--- src/rtl/rf_write_arbiter.sv ---
// Register-file write-port arbiter: pipeline writeback (A) has priority, multi-cycle results (B) are queued.
// Optional same-cycle B bypass when the queue is empty: define RF_ARB_BYPASS_EN.
module rf_write_arbiter #(
    parameter int unsigned DEPTH      = 2,
    parameter int unsigned STARVE_MAX = 4
) (
    input  logic        CLK,
    input  logic        nRST,
    input  logic        a_wen,
    input  logic [4:0]  a_wsel,
    input  logic [31:0] a_wdat,
    input  logic        b_valid,
    input  logic [4:0]  b_wsel,
    input  logic [31:0] b_wdat,
    output logic        b_ready,
    output logic        rf_wen,
    output logic [4:0]  rf_wsel,
    output logic [31:0] rf_wdat,
    input  logic [4:0]  rsel1,
    input  logic [4:0]  rsel2,
    output logic        hit1,
    output logic        hit2,
    output logic        stall_req
);

    localparam int unsigned AW = (DEPTH > 1) ? $clog2(DEPTH) : 1;
    localparam int unsigned CW = $clog2(STARVE_MAX + 1);

    logic [4:0]    mem_wsel [DEPTH];
    logic [31:0]   mem_wdat [DEPTH];
    logic [AW-1:0] rd_ptr;
    logic [AW-1:0] wr_ptr;
    logic [AW:0]   count;
    logic [CW-1:0] starve_cnt;

    logic a_eff;
    logic empty;
    logic full;
    logic byp;
    logic push;
    logic pop;

    assign a_eff   = a_wen & (a_wsel != '0);
    assign empty   = (count == '0);
    assign full    = (count == (AW+1)'(DEPTH));
    assign b_ready = !full;

`ifdef RF_ARB_BYPASS_EN
    assign byp = empty & !a_eff & b_valid & (b_wsel != '0);
`else
    assign byp = 1'b0;
`endif

    assign push = b_valid & b_ready & (b_wsel != '0) & !byp;
    assign pop  = !a_eff & !empty;

    always_comb begin
        rf_wen  = 1'b0;
        rf_wsel = '0;
        rf_wdat = '0;
        if (a_eff) begin
            rf_wen  = 1'b1;
            rf_wsel = a_wsel;
            rf_wdat = a_wdat;
        end else if (!empty) begin
            rf_wen  = 1'b1;
            rf_wsel = mem_wsel[rd_ptr];
            rf_wdat = mem_wdat[rd_ptr];
        end else if (byp) begin
            rf_wen  = 1'b1;
            rf_wsel = b_wsel;
            rf_wdat = b_wdat;
        end
    end

    // An entry is live when its distance from the read pointer is below the count.
    always_comb begin
        logic [AW-1:0] offset;
        hit1   = 1'b0;
        hit2   = 1'b0;
        offset = '0;
        for (int unsigned i = 0; i < DEPTH; i++) begin
            offset = AW'(i) - rd_ptr;
            if ({1'b0, offset} < count) begin
                if (mem_wsel[i] == rsel1) hit1 = 1'b1;
                if (mem_wsel[i] == rsel2) hit2 = 1'b1;
            end
        end
        if (rsel1 == '0) hit1 = 1'b0;
        if (rsel2 == '0) hit2 = 1'b0;
    end

    always_ff @(posedge CLK) begin
        if (push) begin
            mem_wsel[wr_ptr] <= b_wsel;
            mem_wdat[wr_ptr] <= b_wdat;
        end
    end

    always_ff @(posedge CLK or negedge nRST) begin
        if (!nRST) begin
            rd_ptr     <= '0;
            wr_ptr     <= '0;
            count      <= '0;
            starve_cnt <= '0;
        end else begin
            if (push) wr_ptr <= wr_ptr + AW'(1);
            if (pop)  rd_ptr <= rd_ptr + AW'(1);
            if (push && !pop)      count <= count + (AW+1)'(1);
            else if (pop && !push) count <= count - (AW+1)'(1);

            if (empty || pop)
                starve_cnt <= '0;
            else if (starve_cnt != CW'(STARVE_MAX))
                starve_cnt <= starve_cnt + CW'(1);
        end
    end

    assign stall_req = (starve_cnt == CW'(STARVE_MAX));

endmodule
--- config.mk ---
export PLATFORM = asap7
export DESIGN_NAME = rf_write_arbiter
export DESIGN_NICKNAME = d
export VERILOG_FILES = /design/src/rtl/rf_write_arbiter.sv
export SDC_FILE = /design/constraint.sdc
export NUM_CORES = 1
export LEC_CHECK = 0
export ABC_CLOCK_PERIOD_IN_PS = 695
export BUFFER_PORTS_ARGS = -buffer_cell BUFx2_ASAP7_75t_R
export CORE_AREA = 2 2 13.9 14.1
export CORNER = WC
export CTS_CLUSTER_DIAMETER = 10
export DETAILED_ROUTE_END_ITERATION = 8
export DIE_AREA = 0 0 15.9 16.1
export HOLD_SLACK_MARGIN = 12.0
export PLACE_DENSITY = 0.72
export REMOVE_ABC_BUFFERS = 1
export SETUP_SLACK_MARGIN = 20.0
export SLEW_MARGIN = 15
export SYNTH_ARGS = -nofsm -noshare
export SYNTH_HDL_FRONTEND = slang
export SYNTH_SLANG_ARGS = --single-unit
--- constraint.sdc ---
# times in ps, capacitances in fF
create_clock -name CLK -period 695 [get_ports CLK]
set_clock_uncertainty 10 [all_clocks]
set_input_delay 34.75 -clock CLK [delete_from_list [all_inputs] [get_ports CLK]]
set_output_delay 34.75 -clock CLK [all_outputs]
set_load 2 [all_outputs]
--- asap7_excerpts/config.mk ---
# Excerpt of asap7/config.mk
# The design's config.mk overrides what is set with ?=.
export DONT_USE_CELLS          = *x1p*_ASAP7* *xp*_ASAP7*
export DONT_USE_CELLS          += SDF* ICG*
export IO_PLACER_H             ?= M4
export IO_PLACER_V             ?= M5
export PLACE_DENSITY ?= 0.60
export MIN_ROUTING_LAYER       ?= M2
export MIN_CLK_ROUTING_LAYER   ?= M4
export MAX_ROUTING_LAYER       ?= M7
--- asap7_excerpts/tech.lef ---
# Excerpt of asap7/lef/asap7_tech_1x_201209.lef
LAYER M2
  TYPE ROUTING ;
  DIRECTION HORIZONTAL ;
  WIDTH 0.018 ;
  PITCH 0.045 0.036 ;
END M2
LAYER M3
  TYPE ROUTING ;
  DIRECTION VERTICAL ;
  PITCH 0.036 ;
  WIDTH 0.018 ;
END M3
LAYER M4
  TYPE ROUTING ;
  DIRECTION HORIZONTAL ;
  PITCH 0.048 ;
  WIDTH 0.024 ;
END M4
LAYER M5
  TYPE ROUTING ;
  DIRECTION VERTICAL ;
  PITCH 0.048 ;
  WIDTH 0.024 ;
END M5
LAYER M6
  TYPE ROUTING ;
  DIRECTION HORIZONTAL ;
  PITCH 0.064 ;
  WIDTH 0.032 ;
END M6
LAYER M7
  TYPE ROUTING ;
  DIRECTION VERTICAL ;
  PITCH 0.064 ;
  WIDTH 0.032 ;
  TYPE ROUTING ;
  DIRECTION VERTICAL ;
END M7
# Excerpt of asap7/lef/asap7sc7p5t_28_R_1x_220121a.lef
SITE asap7sc7p5t
  CLASS CORE ;
  SIZE 0.054 BY 0.270 ;
END asap7sc7p5t
--- asap7_excerpts/setRC.tcl ---
# Excerpt of asap7/setRC.tcl
# kohm/um and fF/um, for estimates until the routed wires are extracted.
set_layer_rc -layer M2 -resistance 4.62311E-02 -capacitance 1.84542E-01
set_layer_rc -layer M3 -resistance 3.63251E-02 -capacitance 1.53955E-01
set_layer_rc -layer M4 -resistance 2.03083E-02 -capacitance 1.89434E-01
set_layer_rc -layer M5 -resistance 1.93005E-02 -capacitance 1.71593E-01
set_layer_rc -layer M6 -resistance 1.18619E-02 -capacitance 1.76146E-01
set_layer_rc -layer M7 -resistance 1.25311E-02 -capacitance 1.47030E-01
set_wire_rc -signal -resistance 3.23151E-02 -capacitance 1.73323E-01
set_wire_rc -clock -resistance 5.13971E-02 -capacitance 1.44549E-01
--- asap7_excerpts/cells.lib ---
/* Parts of the Liberty data used for synthesis and timing (excerpt, values as in the source).
   Cells: for some kinds of gate, the type with the most instances after synthesis of the first run.
   Some cells of the worst setup path after synthesis of the first run are included. Delay tables
   are given for some arcs of that path, cut to the rows and columns near its slews and loads.
   Further tables are examples, with their first few index points only. Units and nominal
   conditions, the same in each file, are given once. Other cells, attributes and tables are
   omitted. */
/* asap7/lib/NLDM/asap7sc7p5t_AO_RVT_SS_nldm_211120.lib.gz */
library (asap7sc7p5t_AO_RVT_SS_nldm_211120) {
  delay_model : table_lookup;
  capacitive_load_unit (1,ff);
  leakage_power_unit : "1pW";
  time_unit : "1ps";
  voltage_unit : "1V";
  nom_temperature : 100;
  nom_voltage : 0.63;
  operating_conditions (PVT_0P63V_100C) {
    process : 1;
    temperature : 100;
    voltage : 0.63;
  }
  cell (AO21x2_ASAP7_75t_R) {
    area : 0.10206;
    leakage_power () {
      value : 2239.41;
    }
    pin (Y) {
      direction : output;
      function : "(A1 * A2) + (B)";
    }
    pin (A1) {
      direction : input;
      capacitance : 0.514953;
    }
    pin (A2) {
      direction : input;
      capacitance : 0.529686;
    }
    pin (B) {
      direction : input;
      capacitance : 0.530288;
    }
  }
}
/* asap7/lib/NLDM/asap7sc7p5t_INVBUF_RVT_SS_nldm_220122.lib.gz */
library (asap7sc7p5t_INVBUF_RVT_SS_nldm_211120) {
  lu_table_template (delay_template_7x7_x1) {
    variable_1 : input_net_transition;
    variable_2 : total_output_net_capacitance;
  }
  cell (BUFx2_ASAP7_75t_R) {
    area : 0.0729;
    pin (Y) {
      direction : output;
      function : "A";
      timing () {
        related_pin : "A";
        timing_sense : positive_unate;
        timing_type : combinational;
        cell_rise (delay_template_7x7_x1) {
          index_1 ("20, 40");
          index_2 ("2.88, 5.76, 11.52");
          values ( \
            "35.1704, 44.8399, 63.53", \
            "41.9959, 51.6744, 70.2806" \
          );
        }
      }
    }
    pin (A) {
      direction : input;
      capacitance : 0.5065;
    }
  }
  cell (INVx1_ASAP7_75t_R) {
    area : 0.04374;
    pin (Y) {
      direction : output;
      function : "!A";
      timing () {
        related_pin : "A";
        timing_sense : negative_unate;
        timing_type : combinational;
        cell_fall (delay_template_7x7_x1) {
          index_1 ("40, 80");
          index_2 ("1.44, 2.88, 5.76");
          values ( \
            "23.5335, 31.9242, 45.8725", \
            "32.2549, 44.0278, 61.344" \
          );
        }
      }
    }
    pin (A) {
      direction : input;
      capacitance : 0.578766;
    }
  }
}
/* asap7/lib/NLDM/asap7sc7p5t_OA_RVT_SS_nldm_211120.lib.gz */
library (asap7sc7p5t_OA_RVT_SS_nldm_211120) {
  lu_table_template (delay_template_7x7_x1) {
    variable_1 : input_net_transition;
    variable_2 : total_output_net_capacitance;
  }
  cell (OA211x2_ASAP7_75t_R) {
    area : 0.11664;
    pin (Y) {
      direction : output;
      function : "(A1 * B * C) + (A2 * B * C)";
      timing () {
        related_pin : "A2";
        timing_sense : positive_unate;
        timing_type : combinational;
        cell_fall (delay_template_7x7_x1) {
          index_1 ("20, 40");
          index_2 ("1.44, 2.88");
          values ( \
            "52.4528, 58.554", \
            "58.2497, 64.3504" \
          );
        }
      }
    }
    pin (A1) {
      direction : input;
      capacitance : 0.452518;
    }
    pin (A2) {
      direction : input;
      capacitance : 0.481403;
    }
    pin (B) {
      direction : input;
      capacitance : 0.364942;
    }
    pin (C) {
      direction : input;
      capacitance : 0.375156;
    }
  }
}
/* asap7/lib/NLDM/asap7sc7p5t_SEQ_RVT_SS_nldm_220123.lib */
library (asap7sc7p5t_SEQ_RVT_SS_nldm_220123) {
  power_lut_template (passive_power_template_7x1) {
    variable_1 : input_transition_time;
  }
  cell (DFFHQNx1_ASAP7_75t_R) {
    area : 0.2916;
    leakage_power () {
      value : 3148.24;
    }
    pin (QN) {
      direction : output;
      function : "IQN";
    }
    pin (CLK) {
      direction : input;
      capacitance : 0.446638;
      internal_power () {
        when : "(!D * !QN)";
        fall_power (passive_power_template_7x1) {
          index_1 ("5, 10, 20");
          values ( \
            "0.451302, 0.449199, 0.445102" \
          );
        }
      }
    }
    pin (D) {
      direction : input;
      capacitance : 0.524726;
    }
    ff (IQN,IQNN) {
      clocked_on : "CLK";
      next_state : "!D";
    }
  }
}
/* asap7/lib/NLDM/asap7sc7p5t_SIMPLE_RVT_SS_nldm_211120.lib.gz */
library (asap7sc7p5t_SIMPLE_RVT_SS_nldm_211120) {
  lu_table_template (delay_template_7x7_x1) {
    variable_1 : input_net_transition;
    variable_2 : total_output_net_capacitance;
  }
  power_lut_template (power_template_7x7_x1) {
    variable_1 : input_transition_time;
    variable_2 : total_output_net_capacitance;
  }
  cell (AND3x1_ASAP7_75t_R) {
    area : 0.08748;
    leakage_power () {
      value : 1507.8;
    }
    pin (Y) {
      direction : output;
      function : "(A * B * C)";
      internal_power () {
        related_pin : "C";
        rise_power (power_template_7x7_x1) {
          index_1 ("5, 10");
          index_2 ("0.72, 1.44, 2.88");
          values ( \
            "0.080771, 0.0837725, 0.0868587", \
            "0.0788434, 0.0817782, 0.0848613" \
          );
        }
      }
    }
    pin (A) {
      direction : input;
      capacitance : 0.548668;
    }
    pin (B) {
      direction : input;
      capacitance : 0.511133;
    }
    pin (C) {
      direction : input;
      capacitance : 0.510343;
    }
  }
  cell (NAND2x1_ASAP7_75t_R) {
    area : 0.08748;
    leakage_power () {
      value : 1019.9;
    }
    pin (Y) {
      direction : output;
      function : "(!A) + (!B)";
      timing () {
        related_pin : "B";
        timing_sense : negative_unate;
        timing_type : combinational;
        cell_rise (delay_template_7x7_x1) {
          index_1 ("10, 20");
          index_2 ("0.72, 1.44");
          values ( \
            "13.9611, 18.9133", \
            "17.548, 22.3197" \
          );
        }
      }
    }
    pin (A) {
      direction : input;
      capacitance : 0.924899;
    }
    pin (B) {
      direction : input;
      capacitance : 0.924444;
    }
  }
}
Cells and area after synthesis of the first run, for the excerpt's cell types
{"cell": "DFFHQNx1", "count": 74, "area_um2": 21.578}
{"cell": "AND3x1", "count": 74, "area_um2": 6.474}
{"cell": "AO21x2", "count": 60, "area_um2": 6.124}
{"cell": "NAND2x1", "count": 42, "area_um2": 3.674}
{"cell": "INVx1", "count": 42, "area_um2": 1.837}
{"cell": "OA211x2", "count": 37, "area_um2": 4.316}
{"cell": "BUFx2", "count": 36, "area_um2": 2.624}
{"cell": "other types (22)", "count": 169, "area_um2": 21.491}
{"cell": "all cells", "count": 534, "area_um2": 68.118}

Slew, load and delay along the worst setup path after synthesis of the first run
No wires, ideal clock.
{"block": "synth_path_start", "kind": "reg-to-reg", "launch_clk_at_ps": 0.0}
{"cell": "DFFASRHQNx1", "arc": "CLK -> QN", "edge_in_out": "rise -> rise", "input_transition_ps": 0.0, "fanout": 1, "load_fF": 0.51, "arc_delay_ps": 71.2, "out_arrival_ps": 71.2}
{"cell": "BUFx2", "arc": "A -> Y", "edge_in_out": "rise -> rise", "input_transition_ps": 26.5, "fanout": 6, "load_fF": 5.17, "arc_delay_ps": 45.1, "out_arrival_ps": 116.2}
{"cell": "INVx1", "arc": "A -> Y", "edge_in_out": "rise -> fall", "input_transition_ps": 42.3, "fanout": 3, "load_fF": 1.54, "arc_delay_ps": 24.6, "out_arrival_ps": 140.9}
{"cell": "OA211x2", "arc": "A2 -> Y", "edge_in_out": "fall -> fall", "input_transition_ps": 25.7, "fanout": 1, "load_fF": 1.12, "arc_delay_ps": 52.7, "out_arrival_ps": 193.6}
{"cell": "BUFx6f", "arc": "A -> Y", "edge_in_out": "fall -> fall", "input_transition_ps": 22.9, "fanout": 8, "load_fF": 8.24, "arc_delay_ps": 35.6, "out_arrival_ps": 229.2}
{"cell": "BUFx12f", "arc": "A -> Y", "edge_in_out": "fall -> fall", "input_transition_ps": 21.2, "fanout": 10, "load_fF": 9.23, "arc_delay_ps": 31.6, "out_arrival_ps": 260.8}
{"cell": "NAND2x1", "arc": "B -> Y", "edge_in_out": "fall -> rise", "input_transition_ps": 15.9, "fanout": 1, "load_fF": 0.45, "arc_delay_ps": 14.3, "out_arrival_ps": 275.0}
{"cell": "OA211x2", "arc": "A1 -> Y", "edge_in_out": "rise -> rise", "input_transition_ps": 20.3, "fanout": 1, "load_fF": 0.59, "arc_delay_ps": 38.4, "out_arrival_ps": 313.5}
{"cell": "BUFx3", "arc": "A -> Y", "edge_in_out": "rise -> rise", "input_transition_ps": 16.7, "fanout": 1, "load_fF": 0.53, "arc_delay_ps": 23.5, "out_arrival_ps": 337.0}
{"block": "synth_path_end", "arrival_ps": 337.0, "required_ps": 652.0, "path_slack_ps": 315.0}

==> results_dict.tcl, run 1 <==
set metrics [dict create \
    clkSlewWorstSetupHoldPaths_ps 39 \
    n_fill_cell 766 \
    power_per_cell_area_nw_per_um2 8030 \
    cp-start-kind "register" \
    multi_input_area_um2 36.6 \
    numCtsBuffers 9 \
    finalSetupViolations 0 \
    wl_um 1720 \
    status "completed" \
    crit_fanout 35 \
    final.min_clock_period_ps 580 \
    yosys_most_used_dff "DFFHQNx1" \
    critical_path.max_stage_delay_ps 173 \
    dp_slack_ps 219 \
    critPathRequiredTime_ps 650 \
    cts_resized 0 \
    drv_cap 0 \
    seq_area_um2 24.2 \
    max_freq_ghz 1.72 \
    clock_latency_ps 92 \
    area_growth_pct 22.9 \
    track_usage_pct 7.90 \
    diodes 0 \
    core_area_um2 140 \
    clock_sinks 81 \
    hp-class "in -> reg" \
    synth-seq-cells 81 \
    yosys.cell_types.count 29 \
    drc 0 \
    dpl.hpwl_um 1170 \
    critPathKind "reg -> out" \
    syn_area_um2 68.1 \
    drt_iter0_markers 137 \
    final_layout_size_suffix_gt1_share_pct 51.4 \
    grt_max_degree 53 \
    crit_family "flip-flops" \
    ys.warnings.count 1 \
    drt-wirelength-per-cell_um 2.11 \
    setup_slack_ps 115 \
    vias 5812 \
    slew_violations 0 \
    viasPerCell 7.13 \
    worst_slew_pin_slew_ps 261 \
    async_flop_share_pct 8.64 \
    finalHoldViolations 0 \
    postSynthCellCount 534 \
    die_h_um 16.1 \
    io_pins 130 \
    firstDrtPassIters 2 \
    netlist_top_cells_area "DFFHQNx1 (32%), AND3x1 (9.5%), AO21x2 (9.0%)" \
    cts_tree "built" \
    holdWs_ps 16.6 \
    design.die.area_um2 256 \
    yosysTopAreaCell "DFFHQNx1" \
    start_util_pct 48.5 \
    grt_pass1_wl_um 2650 \
    critPathSlowestCell "DFFASRHQNx1" \
    cts_setup_buffers 0 \
    endpoint_kind "primary output" \
    antenna_left 0 \
    place_congestion 0.551 \
    cts_hold_buf 81 \
    maxSlewHeadroom_pct 18.4 \
    synth-seq-area-share_pct 35.6 \
    fin_tns_setup_ps 0 \
    worstPathArrival_ps 535 \
    p_leak_nw 917 \
    rsz0062_at_grt "no" \
    cts_htree_levels 3 \
    std_cell_rows 44 \
    critPathBufInv 2 \
    min_period_over_period_pct 83.5 \
    timing.critical_path.cells "BUFx5, NAND2x1, OA211x2, AO21x1, BUFx2" \
    synth_top_area_share_pct 31.7 \
    io_buffers 129 \
    synthTopCellsByCount "AND3x1 (74), DFFHQNx1 (74), AO21x2 (60)" \
    die_w_um 15.9 \
    p_total_w 0.000672 \
    cts_root_buf "BUFx4" \
    vdd_drop_max_uv 2570 \
    clockBufferDepth 2 \
    fin_nets 810 \
    grt_pass1_vias 5322 \
    grt_overflow 0 \
    avgSynthCellArea_um2 0.128 \
]
## cells in the final DEF (no fill, tap or decap), types with 2 or more instances in the layout
master,synthesis,final
BUFx2,36,222
AND3x1,74,74
DFFHQNx1,74,74
AO21x2,60,60
AO21x1,53,53
NAND2x1,42,42
INVx1,42,41
OA211x2,37,37
AOI21x1,37,37
XOR2x2,22,22
BUFx4,0,9
DFFASRHQNx1,7,7
TIEHIx1,1,7
AND2x2,6,6
OR5x1,4,4
OA21x2,4,4
AND4x1,3,3
XNOR2x1,3,3
INVx3,0,3
AO32x1,2,2
OAI21x1,2,2
AND5x1,2,2
BUFx5,0,2
## metrics by stage
step                      utilization [%]  std cells  instance area, um^2
final                                59.6        815                 83.7
after CTS                            59.4        812                 83.5
after global routing                 59.6        815                 83.7
after floorplan                         -        486                 62.9
after detailed placement             54.1        715                 76.0
after global placement               54.1        715                 76.0
## cell type report
cell class / instances / area share [%]
well taps: 88 / 3.07
multi-input cells: 356 / 43.7
repair buffers: 225 / 19.8
clock inverters: 4 / 0.383
flip-flops and latches: 81 / 28.9
inverters: 42 / 2.21
clock buffers: 12 / 1.57
tie cells: 7 / 0.366
## sequential cells by signal (all words and copies together), names as in the netlist
signal      cells
mem_wdat       64
mem_wsel       10
starve_cnt      3
count           2
rd_ptr          1
wr_ptr          1
## path summary, 6_finish.rpt
kind	depth (start not counted)	slack (ps)	endpoint	from
max	5	115	rf_wdat[1]	rd_ptr
min	4	17	mem_wdat[0][5]	b_wdat[5]
max in group asynchronous	6	611	rd_ptr	nRST
min reg2reg	2	87	mem_wdat[1][12]	mem_wdat[1][12]
max reg2reg	5	225	mem_wdat[1][10]	count[0]
min in group asynchronous	6	36	starve_cnt[2]	nRST
## cells by family (layout without fill, tap and decap cells)
family / after synthesis / in the layout / share of synthesized area (%)
simple gates: 136 / 136 / 18.0
other cells: 1 / 7 / 0.0642
flops: 81 / 81 / 35.6
xor+xnor: 25 / 25 / 5.95
buf+inv: 96 / 283 / 10.7
compound gates: 195 / 195 / 29.8
## worst register-to-register path, stage delays in order (launching register included)
cell,delay (ps)
DFFASRHQNx1,136
INVx1,41
OA211x2,64
BUFx2,104
AND3x1,70
AO21x1,26
## power breakdown
part / switching, W / leakage, nW / internal [W] / total [W]
Sequential: 0.0000415 / 238 / 0.000206 / 0.000248
Combinational: 0.000165 / 652 / 0.000192 / 0.000358
Clock: 0.0000378 / 26.9 / 0.0000282 / 0.0000661
Total: 0.000244 / 917 / 0.000427 / 0.000672
## metal layers
layer / track usage [%] / vias up / routed length [um]
M1: - / 2207 / -
M7: 0 / - / 0
M6: 0 / 0 / 0
M5: 2.80 / 0 / 88
M2: 17.4 / 3152 / 651
M3: 15.1 / 377 / 776
M4: 3.29 / 76 / 202
(Power assumes the default switching activity.)
==> run 2: changes to the inputs <==
- ABC_AREA: unset -> 1
- ABC_CLOCK_PERIOD_IN_PS: 695 -> 500
- CORE_AREA: 2 2 13.9 14.1 -> 2 2 13.7 13.9
- DIE_AREA: 0 0 15.9 16.1 -> 0 0 15.7 15.9
- PLACE_DENSITY: 0.72 -> 0.75
- clock period: 695 -> 500 ps (I/O delays scaled with it)
==> results_dict.tcl, run 2 <==
set metrics [dict create \
    p_total_w 0.000974 \
    yosys_most_used_dff "DFFHQNx1" \
    netlist_top_cells_area "DFFHQNx1 (33%), OA21x2 (12%), NAND2x1 (12%)" \
    avgSynthCellArea_um2 0.130 \
    area_growth_pct 35.3 \
    final_cell_mix "BUFx2 (280), NAND2x1 (86), OA21x2 (76), DFFHQNx1 (74), INVx1 (45)" \
    clockBufferDepth 2 \
    status "completed" \
    grt_use_m2_pct 15.8 \
    worst_slew_pin_slew_ps 176 \
    numCtsBuffers 9 \
    final_layout_size_suffix_gt1_share_pct 57.1 \
    yosys.cell_types.count 24 \
    power_frac_seq_pct 35.0 \
    ys.warnings.count 1 \
    hp-class "in -> reg" \
    io_buffers 129 \
    wl_um 1560 \
    async_flop_share_pct 8.64 \
    cellInternalPower_w 0.000631 \
    p_switching_w 0.000341 \
    grt_overflow 0 \
    reg.largest.list "mem_wdat (64), mem_wsel (10), starve_cnt (3)" \
    final_core_util_pct 65.4 \
    critPathKind "reg -> out" \
    cts_htree_levels 3 \
    grt_pass1_wl_um 2510 \
    synth-seq-area-share_pct 37.2 \
    critPathRequiredTime_ps 465 \
    rr_startpoint "count[0]" \
    r2r-end "mem_wdat[0][20]" \
    grt_util_m4_pct 3.07 \
    synth-seq-cells 81 \
    clkSlewWorstSetupHoldPaths_ps 40 \
    viasPerCell 6.13 \
    top_register "mem_wdat" \
    finalHoldViolations 0 \
    drt_iter0_markers 103 \
    postSynthCellCount 501 \
    io_pins 130 \
    dpl.hpwl_um 1080 \
    place_congestion 0.521 \
    endpoint_kind "primary output" \
    drc 0 \
    startpoint "count[1]" \
    worstSetupEndpoint "rf_wdat[16]" \
    p_sw_share_pct 35.1 \
    diodes 0 \
    power_per_cell_area_nw_per_um2 11100 \
    largest_register_ffs 64 \
    drt-wirelength-per-cell_um 1.81 \
    crit_fanout 16 \
    firstDrtPassIters 4 \
    core_area_um2 135 \
    start_util_pct 48.3 \
    drv_cap 0 \
    p_comb_share_pct 54.2 \
    finalSetupViolations 0 \
    maxSlewHeadroom_pct 45.1 \
    grt_pass1_vias 5297 \
    final.min_clock_period_ps 463 \
    cts_tree "built" \
    synth.most_common_cell "NAND2x1" \
    synth_top_area_share_pct 33.1 \
    vias 5297 \
    slew_violations 0 \
    synthTopCellsByCount "NAND2x1 (86), OA21x2 (76), DFFHQNx1 (74)" \
    clock_latency_ps 93 \
    n_fill_cell 717 \
    grt_max_degree 57 \
    reg2reg_setup_slack_ps 51 \
    die_h_um 15.9 \
    p_clk_share_pct 10.8 \
    antenna_left 0 \
    m3_usage_pct 15.3 \
    busiest_layer "M2" \
    cts_root_buf "BUFx4" \
    cp-start-kind "register" \
    worstPathArrival_ps 428 \
    final_common_cell "BUFx2" \
    track_usage_pct 7.61 \
    std_cell_rows 43 \
    vdd_drop_max_uv 3860 \
    syn_area_um2 65.1 \
    clock_sinks 81 \
    rsz0062_at_grt "no" \
    max_freq_ghz 2.16 \
    yosysTopAreaCell "DFFHQNx1" \
    design.die.area_um2 250 \
    fin_nets 861 \
    p_leak_nw 988 \
    die_w_um 15.7 \
    rr_worst_depth 9 \
    min_period_over_period_pct 92.6 \
]
## run 2: cell types whose count changed in the layout (fill, tap and decap cells not counted), sizes merged, moves of 14 or more
| cell | delta |
|---|---|
| NOR2 | +14 |
| NAND2 | +43 |
| OAI22 | +39 |
| BUF | +62 |
| AO21 | -76 |
| AOI21 | -31 |
| AND3 | -70 |
| OA21 | +72 |
| AND2 | +32 |
| OA211 | -37 |
## run 2: power by group through the flow
| stage | Sequential, W | Clock, W | Combinational (W) |
|---|---|---|---|
| after CTS | 0.000340 | 0.000107 | 0.000525 |
| after global routing | 0.000345 | 0.000111 | 0.000553 |
| after global placement | 0.000347 | 0 | 0.000468 |
| after detailed placement | 0.000348 | 0 | 0.000472 |
| final | 0.000340 | 0.000105 | 0.000528 |
| after floorplan | 0.000349 | 0 | 0.000396 |
## run 2: worst max-delay path, stage by stage, from the launching register on
cell         delay [ps]
DFFASRHQNx1          95
AND2x2               44
INVx2                20
NAND2x1              32
BUFx4f               57
OAI22x1              29
BUFx2                45
## run 2: worst min-delay path by stage
stage                          from              to  slack [ps]  cells past startpoint
after floorplan                nRST        count[0]         -13                      0
after global placement         nRST   starve_cnt[1]          17                      1
after detailed placement       nRST   starve_cnt[0]          18                      1
after CTS                 b_wsel[3]  mem_wsel[1][3]          14                      4
after global routing      b_wsel[2]  mem_wsel[1][2]          14                      4
final                     b_wsel[0]  mem_wsel[1][0]          18                      4
## run 2: timing repair
action,CTS,global route
gates resized for setup,6,10
endpoints found under the setup margin,39,43
gates cloned,0,0
hold buffers,144,1
setup buffers,2,1
endpoints found under the hold margin,83,1
## run 2: logic make-up after synthesis
logic type | after synthesis | share of synthesized area, %
AO/OA/AOI/OAI | 164 | 27.8
XOR/XNOR | 22 | 5.42
buffers and inverters | 81 | 8.35
flip-flops | 81 | 37.2
other | 1 | 0.0672
AND/OR/NAND/NOR | 152 | 21.1
## run 2: cell type report
cell class / instances / area [um^2] / area share [%]
flip-flops and latches: 81 / 24.2 / 27.5
multi-input cells: 338 / 35.4 / 40.2
repair buffers: 288 / 21.5 / 24.4
clock inverters: 5 / 0.408 / 0.463
tie cells: 7 / 0.306 / 0.348
well taps: 86 / 2.51 / 2.85
inverters: 48 / 2.16 / 2.45
clock buffers: 11 / 1.56 / 1.77
## run 2: through the flow
step / std cells / worst slack (ps) / setup TNS (ps) / area (um^2) / hold WS (ps)
global placement: 700 / 82.6 / 0 / 75.0 / 16.7
finish: 864 / 37.2 / 0 / 88.1 / 17.7
floorplan: 474 / -392 / -32774 / 62.1 / -13.2
detailed placement: 700 / 76.2 / 0 / 75.0 / 17.7
CTS: 862 / 19.4 / 0 / 87.7 / 13.9
global route: 864 / 21.4 / 0 / 88.1 / 14.0
## run 2: per-layer routing
metal  share of wire, %  up-vias  routed length [um]
M6                    0        0                   0
M7                    0        -                   0
M3                   46      309                 720
M1                    -     2180                   -
M4                   11       66                 168
M2                   38     2742                 589
M5                  5.4        0                  84
==> run 3: changes to the inputs <==
- ABC_CLOCK_PERIOD_IN_PS: 500 -> 485
- PLACE_DENSITY: 0.75 -> 0.72
- clock period: 500 -> 485 ps (I/O delays scaled with it)
==> results_dict.tcl, run 3 (same netlist as run 2, synthesis figures left out) <==
set metrics [dict create \
    core_area_um2 135 \
    std_cell_rows 43 \
    area_growth_pct 35.1 \
    finalSetupViolations 0 \
    grt_max_degree 56 \
    final.min_clock_period_ps 460 \
    firstDrtPassIters 2 \
    cts_tree "built" \
    final_common_cell "BUFx2" \
    largest_register_ffs 64 \
    die_w_um 15.7 \
    wl_um 1530 \
    fin_nets 859 \
    clock_sinks 81 \
    p_leak_nw 988 \
    power_frac_seq_pct 35.5 \
    dp_slack_ps 53.2 \
    clockBufferDepth 2 \
    track_usage_pct 7.33 \
    drt_iter0_markers 65 \
    cellInternalPower_w 0.000644 \
    final_core_util_pct 65.3 \
    drt-wirelength-per-cell_um 1.77 \
    fin_tns_setup_ps 0 \
    diodes 0 \
    die_h_um 15.9 \
    drc 0 \
    maxSlewHeadroom_pct 43.8 \
    slew_violations 0 \
    grt_pass1_wl_um 2400 \
    grt_overflow 0 \
    io_buffers 129 \
    vdd_drop_max_uv 4990 \
    top_register "mem_wdat" \
    start_util_pct 48.3 \
    power_per_cell_area_nw_per_um2 11300 \
    critPathRequiredTime_ps 548 \
    p_sw_share_pct 34.9 \
    drv_cap 0 \
    p_total_w 0.000990 \
    cp-start-kind "register" \
    holdWs_ps 20.1 \
    worst_slew_pin_slew_ps 180 \
    p_switching_w 0.000345 \
    status "completed" \
    hp-class "in -> reg" \
    crit_fanout 38 \
    vias 5281 \
    antenna_left 0 \
    critPathKind "reg -> reg" \
    io_pins 130 \
    min_period_over_period_pct 94.9 \
    p_clk_share_pct 9.3 \
    final_cell_mix "BUFx2 (273), NAND2x1 (86), OA21x2 (76), DFFHQNx1 (74), INVx1 (46)" \
    viasPerCell 6.13 \
    endpoint_kind "register" \
    grt_pass1_vias 5063 \
    rsz0062_at_grt "yes" \
    clock_latency_ps 90 \
    p_comb_share_pct 55.2 \
    dpl.hpwl_um 1060 \
    final_layout_size_suffix_gt1_share_pct 56.8 \
    design.die.area_um2 250 \
    place_congestion 0.540 \
    cts_root_buf "BUFx4" \
    numCtsBuffers 9 \
    cts_htree_levels 3 \
    max_freq_ghz 2.17 \
    finalHoldViolations 0 \
    clkSlewWorstSetupHoldPaths_ps 36 \
    setup_slack_ps 24.6 \
    reg.largest.list "mem_wdat (64), mem_wsel (10), starve_cnt (3)" \
    worstPathArrival_ps 523 \
]
-- run 3: power by group through the flow --
stage                     combinational, W  sequential [W]   clock, W
after global placement            0.000482        0.000359          0
final                             0.000547        0.000352  0.0000917
after global routing              0.000574        0.000357  0.0000973
after floorplan                   0.000408        0.000360          0
after detailed placement          0.000487        0.000360          0
after CTS                         0.000535        0.000351  0.0000935
-- run 3: path summary, 6_finish.rpt --
kind / startpoint / to / slack, ps / cells past startpoint
min in group asynchronous: nRST / starve_cnt[0] / 27 / 6
setup / recovery: count[1] / mem_wdat[1][11] / 25 / 8
hold / removal: b_wsel[2] / mem_wsel[0][2] / 20 / 4
setup reg to reg: count[1] / mem_wdat[1][11] / 25 / 8
hold reg to reg: mem_wdat[0][21] / mem_wdat[0][21] / 86 / 2
max in group asynchronous: nRST / rd_ptr / 412 / 6
-- run 3: worst max-delay path, cell delays in order (launching register included) --
cell         delay [ps]
DFFASRHQNx1         105
BUFx3                38
BUFx2                38
OAI21x1              25
AOI21x1              28
NAND2x1              36
BUFx6f               57
OA21x2               54
BUFx2                26
-- run 3: final cells by class --
cell class / count / area, um^2
multi-input combinational: 338 / 35.5
fill: 670 / 46.8
tie: 7 / 0.306
clock inverter: 2 / 0.146
tap: 86 / 2.51
sequential: 81 / 24.2
timing repair buffer: 286 / 21.7
inverter: 48 / 2.16
clock buffer: 14 / 1.46
-- run 3: what timing repair did --
item | CTS | global route
pin swaps | 0 | 1
endpoints found under the hold margin | 83 | 5
hold buffers | 136 | 3
resized for setup | 11 | 17
endpoints found under the setup margin | 39 | 65
setup buffers | 2 | 6
-- run 3: through the flow --
| stage | area, um^2 | cells |
|---|---|---|
| finish | 88.0 | 862 |
| detailed placement | 75.0 | 699 |
| CTS | 86.9 | 853 |
| global placement | 75.0 | 699 |
| floorplan | 62.1 | 474 |
| global route | 88.0 | 862 |
-- run 3: metal layers --
layer  global-route usage [%]  wire, um  vias up
M3                       14.4       704      282
M2                       15.7       589     2764
M5                       2.15        60        0
M7                          0         0        -
M4                       3.48       172       59
M1                          -         -     2176
M6                          0         0        0
